File: src/rtl/serial_adder_seq.sv
// Bit-serial adder: {Cout,Sum} = A + B + Cin, one bit per clock, LSB first, with a start/busy/done handshake.
// Optional signed-overflow flag Ovf is built when SERIAL_ADDER_OVF_EN is defined.
module serial_adder_seq #(
    parameter int WIDTH = 8
) (
    input  logic             clk,
    input  logic             rst,
    input  logic             start,
    input  logic [WIDTH-1:0] A,
    input  logic [WIDTH-1:0] B,
    input  logic             Cin,
    output logic             busy,
    output logic             done,
    output logic [WIDTH-1:0] Sum,
    output logic             Cout
`ifdef SERIAL_ADDER_OVF_EN
    ,
    output logic             Ovf
`endif
);

    localparam int CNT_W = (WIDTH > 1) ? $clog2(WIDTH) : 1;
    localparam logic [CNT_W-1:0] CNT_LAST = CNT_W'(WIDTH - 1);
    localparam logic [CNT_W-1:0] CNT_ONE  = CNT_W'(32'd1);
    localparam logic [CNT_W-1:0] CNT_ZERO = CNT_W'(32'd0);

    typedef enum logic [1:0] {
        IDLE = 2'd0,
        RUN  = 2'd1,
        DONE = 2'd2
    } state_t;

    // Returns {carry, sum} of two bits.
    function automatic logic [1:0] half_add(input logic a, input logic b);
        return {a & b, a ^ b};
    endfunction

    // Full adder built from two half-adder stages; returns {carry, sum}.
    function automatic logic [1:0] full_add(input logic a, input logic b, input logic c);
        logic [1:0] h0;
        logic [1:0] h1;
        h0 = half_add(a, b);
        h1 = half_add(h0[0], c);
        return {h0[1] | h1[1], h1[0]};
    endfunction

    state_t           state_r, state_s;
    logic [WIDTH-1:0] opa_r, opa_s;
    logic [WIDTH-1:0] opb_r, opb_s;
    logic [WIDTH-1:0] res_r, res_s;
    logic             carry_r, carry_s;
    logic [CNT_W-1:0] cnt_r, cnt_s;
    logic             busy_r, busy_s;
    logic             done_r, done_s;
    logic [WIDTH-1:0] sum_r, sum_s;
    logic             cout_r, cout_s;
    logic [1:0]       fa_s;
`ifdef SERIAL_ADDER_OVF_EN
    logic             ovf_r, ovf_s;
`endif

    // One full-adder step on the current LSBs and the carry flop.
    always_comb begin
        fa_s = full_add(opa_r[0], opb_r[0], carry_r);
    end

    // Next-state, datapath and handshake decode.
    always_comb begin
        state_s = state_r;
        opa_s   = opa_r;
        opb_s   = opb_r;
        res_s   = res_r;
        carry_s = carry_r;
        cnt_s   = cnt_r;
        sum_s   = sum_r;
        cout_s  = cout_r;
`ifdef SERIAL_ADDER_OVF_EN
        ovf_s   = ovf_r;
`endif
        case (state_r)
            IDLE: begin
                if (start) begin
                    opa_s   = A;
                    opb_s   = B;
                    carry_s = Cin;
                    cnt_s   = CNT_ZERO;
                    state_s = RUN;
                end else begin
                    state_s = IDLE;
                end
            end
            RUN: begin
                opa_s   = {1'b0, opa_r[WIDTH-1:1]};
                opb_s   = {1'b0, opb_r[WIDTH-1:1]};
                res_s   = {fa_s[0], res_r[WIDTH-1:1]};
                carry_s = fa_s[1];
                if (cnt_r == CNT_LAST) begin
                    // Last bit: the operand LSBs now hold the original MSBs.
                    cnt_s   = CNT_ZERO;
                    sum_s   = {fa_s[0], res_r[WIDTH-1:1]};
                    cout_s  = fa_s[1];
`ifdef SERIAL_ADDER_OVF_EN
                    ovf_s   = (opa_r[0] == opb_r[0]) && (fa_s[0] != opa_r[0]);
`endif
                    state_s = DONE;
                end else begin
                    cnt_s   = cnt_r + CNT_ONE;
                    state_s = RUN;
                end
            end
            DONE: begin
                if (start) begin
                    opa_s   = A;
                    opb_s   = B;
                    carry_s = Cin;
                    cnt_s   = CNT_ZERO;
                    state_s = RUN;
                end else begin
                    state_s = IDLE;
                end
            end
            default: begin
                state_s = IDLE;
            end
        endcase
        busy_s = (state_s == RUN);
        done_s = (state_s == DONE);
    end

    // State and datapath registers with synchronous reset.
    always_ff @(posedge clk) begin
        if (rst) begin
            state_r <= IDLE;
            opa_r   <= {WIDTH{1'b0}};
            opb_r   <= {WIDTH{1'b0}};
            res_r   <= {WIDTH{1'b0}};
            carry_r <= 1'b0;
            cnt_r   <= CNT_ZERO;
            busy_r  <= 1'b0;
            done_r  <= 1'b0;
            sum_r   <= {WIDTH{1'b0}};
            cout_r  <= 1'b0;
`ifdef SERIAL_ADDER_OVF_EN
            ovf_r   <= 1'b0;
`endif
        end else begin
            state_r <= state_s;
            opa_r   <= opa_s;
            opb_r   <= opb_s;
            res_r   <= res_s;
            carry_r <= carry_s;
            cnt_r   <= cnt_s;
            busy_r  <= busy_s;
            done_r  <= done_s;
            sum_r   <= sum_s;
            cout_r  <= cout_s;
`ifdef SERIAL_ADDER_OVF_EN
            ovf_r   <= ovf_s;
`endif
        end
    end

    assign busy = busy_r;
    assign done = done_r;
    assign Sum  = sum_r;
    assign Cout = cout_r;
`ifdef SERIAL_ADDER_OVF_EN
    assign Ovf  = ovf_r;
`endif

endmodule

File: config.mk
export PLATFORM = ihp-sg13g2
export DESIGN_NAME = serial_adder_seq
export DESIGN_NICKNAME = d
export VERILOG_FILES = /design/src/rtl/serial_adder_seq.sv
export SDC_FILE = /design/constraint.sdc
export NUM_CORES = 1
export LEC_CHECK = 0
export BUFFER_PORTS_ARGS = -buffer_cell sg13g2_buf_2
export CORE_MARGIN = 20
export CORE_UTILIZATION = 35
export DETAILED_ROUTE_END_ITERATION = 7
export PLACE_DENSITY = 0.53
export RECOVER_POWER = 25
export SYNTH_ARGS = -nofsm -noshare
export SYNTH_HDL_FRONTEND = slang
export SYNTH_SLANG_ARGS = --single-unit
File: constraint.sdc
create_clock -name clk -period 1 [get_ports clk]
set_input_delay 0.15 -clock clk [delete_from_list [all_inputs] [get_ports clk]]
set_output_delay 0.15 -clock clk [all_outputs]
set_load 0.01 [all_outputs]
==> key figures, run 1 <==
Synthesis
  – Syn Std Cell Area: 3420 µm²
  – Number of flip-flops and latches in the synthesized netlist: 38
  – Share of the yosys chip area belonging to registers: 54.4%
  – Cells after synthesis: 187
  – Most used flip-flop cell after synthesis: sg13g2_dfrbpq_1
  – Number of distinct standard cells referenced by the synthesized netlist: 21
  – Count of yosys warnings during synthesis: 1
  – Average cell area after synthesis: 18.3 µm²

Place
  – IO Port Bufs: 30
  – HPWL reported at the end of detailed placement: 4340 µm
  – Global placer's final weighted congestion: 0.482

Clock tree
  – CTS-repair resized insts: 0
  – Number of H-tree branching levels: 3
  – Number of buffers inserted during clock tree synthesis: 9
  – Deepest clock path buffer count: 2
  – Post-cts hold buffer count: 0
  – Latest clock arrival within the worst-skew pair: 0.23 ns
  – Clock transition at the registers of the reported paths: 0.04 ns
  – CTS Root Cell: sg13g2_buf_4
  – Postcts setup bufs: 0
  – TritonCTS clock tree: done
  – Number of sinks on the clock net: 38

Timing
  – Final critical-path required period: 0.896 ns
  – Slew at the pin closest to its max-slew limit: 0.170 ns
  – Max-fanout violation count: 0
  – Number of failing hold endpoints at the final stage: 0
  – Max_slew headroom: 93.2%
  – Final setup viols: 0
  – Final max-slew violation count: 0
  – Fin Setup TNS: 0 ns
  – RSZ-0062 raised after global routing: false
  – Fmax: 1120 MHz
  – Tcrit/Tclk final: 89.6%
  – Clock skew after layout: 0.00391 ns

Power
  – Maximum vdd ir drop: 3990 µV
  – Tot Pwr: 3.15 mW
  – Static Leak: 336 nW
  – Power density normalized to cell area: 770 nW/µm²

Floorplanning
  – Die Area: 19,300 µm²
  – Standard cell core area: 9300 µm²
  – Starting density of the core: 36.8%
  – Die width: 139 µm
  – Number of I/O pins: 31
  – Total number of tap cells: 0
  – Die outline height: 139 µm
  – Total number of placement rows: 25

GRT
  – Metal2 Use GR: 10.2%
  – Metal4 Resource Use GR: 0%
  – Overall track demand over capacity in global routing: 4.29%
  – Initial antenna violation count: 0
  – Largest net degree at the start of global routing: 9
  – Layer with the highest usage: Metal2
  – Global routing Metal3 resource utilization: 7.31%
  – Wire length of the first global-routing pass: 9010 µm
  – Global-route congestion overflow total: 0
  – Vias in the first global route: 1,504

Drt
  – Routed vias: 1,367
  – Detailed-route wire length: 5630 µm
  – Post-route DRC: 0
  – Number of nets with antenna violations after detailed routing: 0
  – Number of DRC markers after the initial detailed-route iteration: 49
  – Number of vias per cell after detailed routing: 5.04
  – DR pass1 iterations: 4
  – WL per Instance: 20.8 µm

Setup path
  – Critical Path Source Type: register
  – Required time of the critical path: 1.11 ns
  – Largest fanout on the critical path: 8
  – Endpoint type of the worst setup path: register
  – Critical path's largest stage delay: 0.20 ns
  – Crit path cell chain: nand2b_2 -> or2_1 -> buf_2 -> nand2_1 -> a21oi_1
  – Slowest-stage cell, CP: sg13g2_dfrbpq_1
  – Flop2flop setup slack: 0.10 ns
  – Endpoint arrival time on the critical path: 1.00 ns
  – Type of the worst setup path: register to register

Run
  – Max-cap violations: 0

Finish
  – Number of diodes: 0
  – Share of final-layout standard cells stronger than drive strength 1: 19.9%
  – Count of fill cells added during filler insertion: 596
  – FF+latch area: 1860 µm²
  – Layout Nets: 291
  – Area taken by multi-input logic gates: 1380 µm²
  – Most frequent cells in the layout: sg13g2_dfrbpq_1 (38), sg13g2_tiehi (38), sg13g2_nor2_1 (36)
  – Synth-to-Final Area Change: 19.6%

Hold path
  – Path class of the lowest-slack min-delay path: input port to register

Outcome
  – Outcome: finished clean
==> stage by stage <==
step / instances / util [%] / hold WS [ns] / area (µm²) / setup slack (ns)
3_3_place_gp: 260 / 42.7 / 0.288 / 3970 / 0.108
4_1_cts: 271 / 44.2 / 0.110 / 4110 / 0.0906
3_5_place_dp: 260 / 42.7 / 0.290 / 3970 / 0.0959
2_1_floorplan: 224 / - / 0.273 / 3690 / 0.168
6_report: 271 / 44.0 / 0.115 / 4090 / 0.104
5_1_grt: 271 / 44.0 / 0.101 / 4090 / 0.0107
==> state kept, by name, indices dropped and copies added, names as in the netlist <==
register and count:
Sum 8, opa_r 8, opb_r 8, res_r 7, cnt_r 3, Cout 1, busy 1, carry_r 1
state_r 1
==> cell families (layout without fill, tap and decap cells) <==
family | after synthesis | count (layout) | synth area share, %
AOI/OAI and AO/OA | 25 | 25 | 6.78
xor gates and xnor gates | 3 | 3 | 1.27
buffers and inverters | 13 | 60 | 5.14
DFF | 38 | 38 | 54.4
muxes | 14 | 14 | 7.42
other | 1 | 38 | 0.212
and+or+nand+nor | 93 | 93 | 24.8
==> per-layer routing <==
layer,part of all wire (%),routed length (µm),vias to the layer above
Metal5,0,0,-
Metal4,0.55,31,0
Metal3,47,2670,4
Metal2,52,2930,588
Metal1,-,-,775
==> worst max-delay path, delay by kind of cell, from the launching register on <==
family / cells / cell delay (ns)
AND/OR/NAND/NOR: 3 / 0.39
flip-flops: 1 / 0.20
buffers and inverters: 1 / 0.12
AO/OA/AOI/OAI: 1 / 0.06
==> final timing paths <==
kind / end / startpoint / cells past startpoint
min reg2reg: Sum[0]$_SDFFE_PP0P_ / res_r[1]$_SDFFE_PP0P_ / 2
max reg2reg: Sum[4]$_SDFFE_PP0P_ / state_r[1]$_SDFF_PP0_ / 5
min: opb_r[7]$_SDFFE_PP0P_ / rst / 2
max: Sum[4]$_SDFFE_PP0P_ / state_r[1]$_SDFF_PP0_ / 5
==> cell type report <==
type                    instances  area share, %
tie cells                      38           6.74
clock buffers                   9           3.19
repair buffers                 49           10.6
flip-flops and latches         38           45.5
multi-input cells             135           33.7
clock inverters                 2          0.266
==> Yosys cell counts, types with 2 or more instances <==
| cell | n | share of area (%) |
|---|---|---|
| sg13g2_dfrbpq_1 | 38 | 54 |
| sg13g2_nor3_2 | 15 | 7.2 |
| sg13g2_nor2_2 | 2 | 0.64 |
| sg13g2_buf_8 | 4 | 2.8 |
| sg13g2_nor2_1 | 36 | 7.6 |
| sg13g2_buf_1 | 3 | 0.64 |
| sg13g2_a22oi_1 | 3 | 0.95 |
| sg13g2_xnor2_1 | 2 | 0.85 |
| sg13g2_mux2_1 | 14 | 7.4 |
| sg13g2_nor2b_2 | 2 | 0.74 |
| sg13g2_nand2_1 | 33 | 7.0 |
| sg13g2_a21oi_1 | 21 | 5.6 |
| sg13g2_nand3_1 | 2 | 0.53 |
| sg13g2_buf_2 | 5 | 1.3 |
==> power breakdown <==
part           total, mW  switching [mW]  internal (mW)
Clock              0.686           0.350          0.335
Combinational      0.290           0.154          0.136
Sequential          2.17          0.0303           2.14
Total               3.15           0.534           2.61
Power figures use the tool's default switching activity.
==> inputs of run 2 (changes only) <==
SETUP_SLACK_MARGIN = 0.5   (was not set)
==> run 2 against run 1 <==
Effect of this change: worst hold slack better by 0.0039 ns; routed wire length is 14% higher; first-iteration DRC count is 18% lower.
==> key figures, run 2 (synthesis gave the netlist of run 1 again) <==
Outcome
  – Outcome: finished clean

Clock tree
  – TritonCTS clock tree: done
  – Deepest clock path buffer count: 2 (unchanged)
  – CTS Root Cell: sg13g2_buf_4
  – Number of sinks on the clock net: 38 (unchanged)
  – Number of H-tree branching levels: 3 (unchanged)
  – Number of buffers inserted during clock tree synthesis: 9 (unchanged)
  – Clock transition at the registers of the reported paths: 0.04 ns (about the same)
  – Latest clock arrival within the worst-skew pair: 0.22 ns (about the same)

Drt
  – Routed length on Metal3: 2840 µm (+6.6%)
  – Wire length the detailed router placed on Metal2: 3540 µm (+21%)
  – WL per Instance: 20.5 µm (-1.3%)
  – Highest metal layer used by the detailed router: Metal4
  – Number of nets with antenna violations after detailed routing: 0 (unchanged)
  – Number of vias per cell after detailed routing: 4.84 (-4.0%)
  – Post-route DRC: 0 (unchanged)
  – Number of DRC markers after the initial detailed-route iteration: 40 (-18%)
  – WL Metal4: 30 µm (-3.2%)
  – Detailed-route wire length: 6420 µm (+14%)
  – Routed vias: 1,516 (+11%)
  – DR pass1 iterations: 4 (unchanged)

GRT
  – Largest net degree at the start of global routing: 9 (unchanged)
  – Vias in the first global route: 1,617 (+7.5%)
  – Overall track demand over capacity in global routing: 4.63% (+0.34 points)
  – Global-route congestion overflow total: 0 (unchanged)
  – Wire length of the first global-routing pass: 9940 µm (+10%)
  – Initial antenna violation count: 0 (unchanged)

Setup path
  – Critical path's top delay family: simple AND/OR/NAND/NOR gates
  – Endpoint arrival time on the critical path: 1.02 ns (+0.02 ns)
  – Required time of the critical path: 1.11 ns (about the same)
  – Slowest-stage cell, CP: sg13g2_dfrbpq_1
  – Largest fanout on the critical path: 4 (-4)
  – Critical path's largest stage delay: 0.21 ns (about the same)
  – Crit path buf inv count: 2 (+1)
  – Crit path cell chain: nor2b_2 -> buf_2 -> buf_8 -> mux2_1 -> nor2_2 -> nor3_2
  – Critical Path Source Type: register
  – Endpoint type of the worst setup path: register
  – Type of the worst setup path: register to register

Timing
  – Clock skew after layout: 0.00378 ns (-0.000137 ns)
  – Fin Setup TNS: 0 ns (unchanged)
  – Final setup viols: 0 (unchanged)
  – Final critical-path required period: 0.913 ns (+0.0168 ns)
  – RSZ-0062 raised after global routing: true
  – Final max-slew violation count: 0 (unchanged)
  – Number of failing hold endpoints at the final stage: 0 (unchanged)
  – Max_slew headroom: 91.8% (-1.4 points)
  – Hold Worst Slack: 0.119 ns (+0.00395 ns)
  – Tcrit/Tclk final: 91.3% (+1.7 points)
  – Fmax: 1100 MHz (-1.8%)
  – Worst path setup slack after routing: 0.0870 ns (-0.0168 ns)
  – Slew at the pin closest to its max-slew limit: 0.206 ns (+0.0353 ns)
  – Max-fanout violation count: 0 (unchanged)

Place
  – IO Port Bufs: 30 (unchanged)
  – Global placer's final weighted congestion: 0.473 (-1.7%)
  – Worst Setup Slack post-DPL: 0.0760 ns (-0.0199 ns)
  – HPWL reported at the end of detailed placement: 4370 µm (+0.60%)

Floorplanning
  – Die width: 139 µm (unchanged)
  – Standard cell core area: 9300 µm² (unchanged)
  – Die Area: 19,300 µm² (unchanged)
  – Starting density of the core: 36.8% (unchanged)
  – Total number of tap cells: 0 (unchanged)
  – Total number of placement rows: 25 (unchanged)
  – Die outline height: 139 µm (unchanged)
  – Number of I/O pins: 31 (unchanged)

Finish
  – Layout Nets: 328 (+13%)
  – Most frequent cells in the layout: sg13g2_buf_1 (44), sg13g2_tiehi (38), sg13g2_dfrbpq_1 (35)
  – Synth-to-Final Area Change: 42.8%
  – Most common cell after layout, fill and taps aside: sg13g2_buf_1
  – Share of final-layout standard cells stronger than drive strength 1: 38.0% (+18 points)
  – Number of diodes: 0 (unchanged)
  – Count of fill cells added during filler insertion: 526 (-12%)

Power
  – Power density normalized to cell area: 687 nW/µm² (-11%)
  – Tot Pwr: 3.36 mW (+6.6%)
  – Static Leak: 307 nW (-8.6%)
  – Maximum vdd ir drop: 4250 µV (+6.4%)

Run
  – Max-cap violations: 0 (unchanged)

Hold path
  – Path class of the lowest-slack min-delay path: input port to register
==> run 2: cell count changes in the layout (fill, tap and decap cells not counted) <==
| cell | previous run | this run |
|---|---|---|
| sg13g2_buf_2 | 22 | 25 |
| sg13g2_buf_16 | 0 | 2 |
| sg13g2_nor2_1 | 36 | 20 |
| sg13g2_buf_1 | 24 | 44 |
| sg13g2_nand2_1 | 33 | 19 |
| sg13g2_buf_8 | 2 | 15 |
| sg13g2_a21oi_1 | 21 | 11 |
| sg13g2_dfrbpq_1 | 38 | 35 |
| sg13g2_a21oi_2 | 0 | 10 |
| sg13g2_nor2_2 | 2 | 18 |
| sg13g2_nand2_2 | 0 | 14 |
| sg13g2_dfrbpq_2 | 0 | 3 |
| sg13g2_buf_4 | 10 | 14 |
==> run 2: worst reg2reg max path: cells and delay by family, from the launching register on <==
kind | cells | stage delay (ns)
mux | 1 | 0.16
buf+inv | 2 | 0.20
simple gates | 3 | 0.22
flops | 1 | 0.21
==> run 2: what timing repair did <==
action	in CTS	in global routing
setup buffers	26	8
pin swaps	11	10
gates resized for setup	40	24
gates cloned	0	0
hold buffers	0	0
endpoints found under the setup margin	49	49
==> run 2: path summary, 6_finish.rpt <==
path / start / endpoint / slack [ns] / cells after the start
max: busy$_SDFF_PP0_ / opb_r[4]$_SDFFE_PP0P_ / 0.09 / 6
min: A[7] / opa_r[7]$_SDFFE_PP0P_ / 0.12 / 3
max reg2reg: busy$_SDFF_PP0_ / opb_r[4]$_SDFFE_PP0P_ / 0.09 / 6
min reg2reg: res_r[2]$_SDFFE_PP0P_ / res_r[1]$_SDFFE_PP0P_ / 0.31 / 2
==> run 2: report_power, final <==
group | total (mW) | switching (mW) | internal [mW]
clock network | 0.759 | 0.367 | 0.392
registers | 2.17 | 0.0284 | 2.14
logic | 0.425 | 0.205 | 0.221
total | 3.36 | 0.600 | 2.76
==> run 2: cell type report <==
| type | instances | area, µm² | share of cell area, % |
|---|---|---|---|
| Clock inverter | 2 | 10.9 | 0.223 |
| Tie cell | 38 | 276 | 5.64 |
| Sequential cell | 38 | 1870 | 38.2 |
| Timing Repair Buffer | 86 | 1030 | 21.0 |
| Clock buffer | 14 | 167 | 3.42 |
| Multi-Input combinational cell | 135 | 1540 | 31.5 |
==> run 2: per-layer routing <==
layer	global-route usage, %	vias up
Metal2	11.9	650
Metal1	-	860
Metal3	7.22	6
Metal4	0	0
Metal5	0	-
==> run 2: through the flow <==
stage	cell area (µm²)	util, %	instances
detailed placement	4040	43.4	263
global route	4890	52.6	313
global placement	4040	43.4	263
finish	4890	52.6	313
CTS	4690	50.5	305
floorplan	3770	-	224
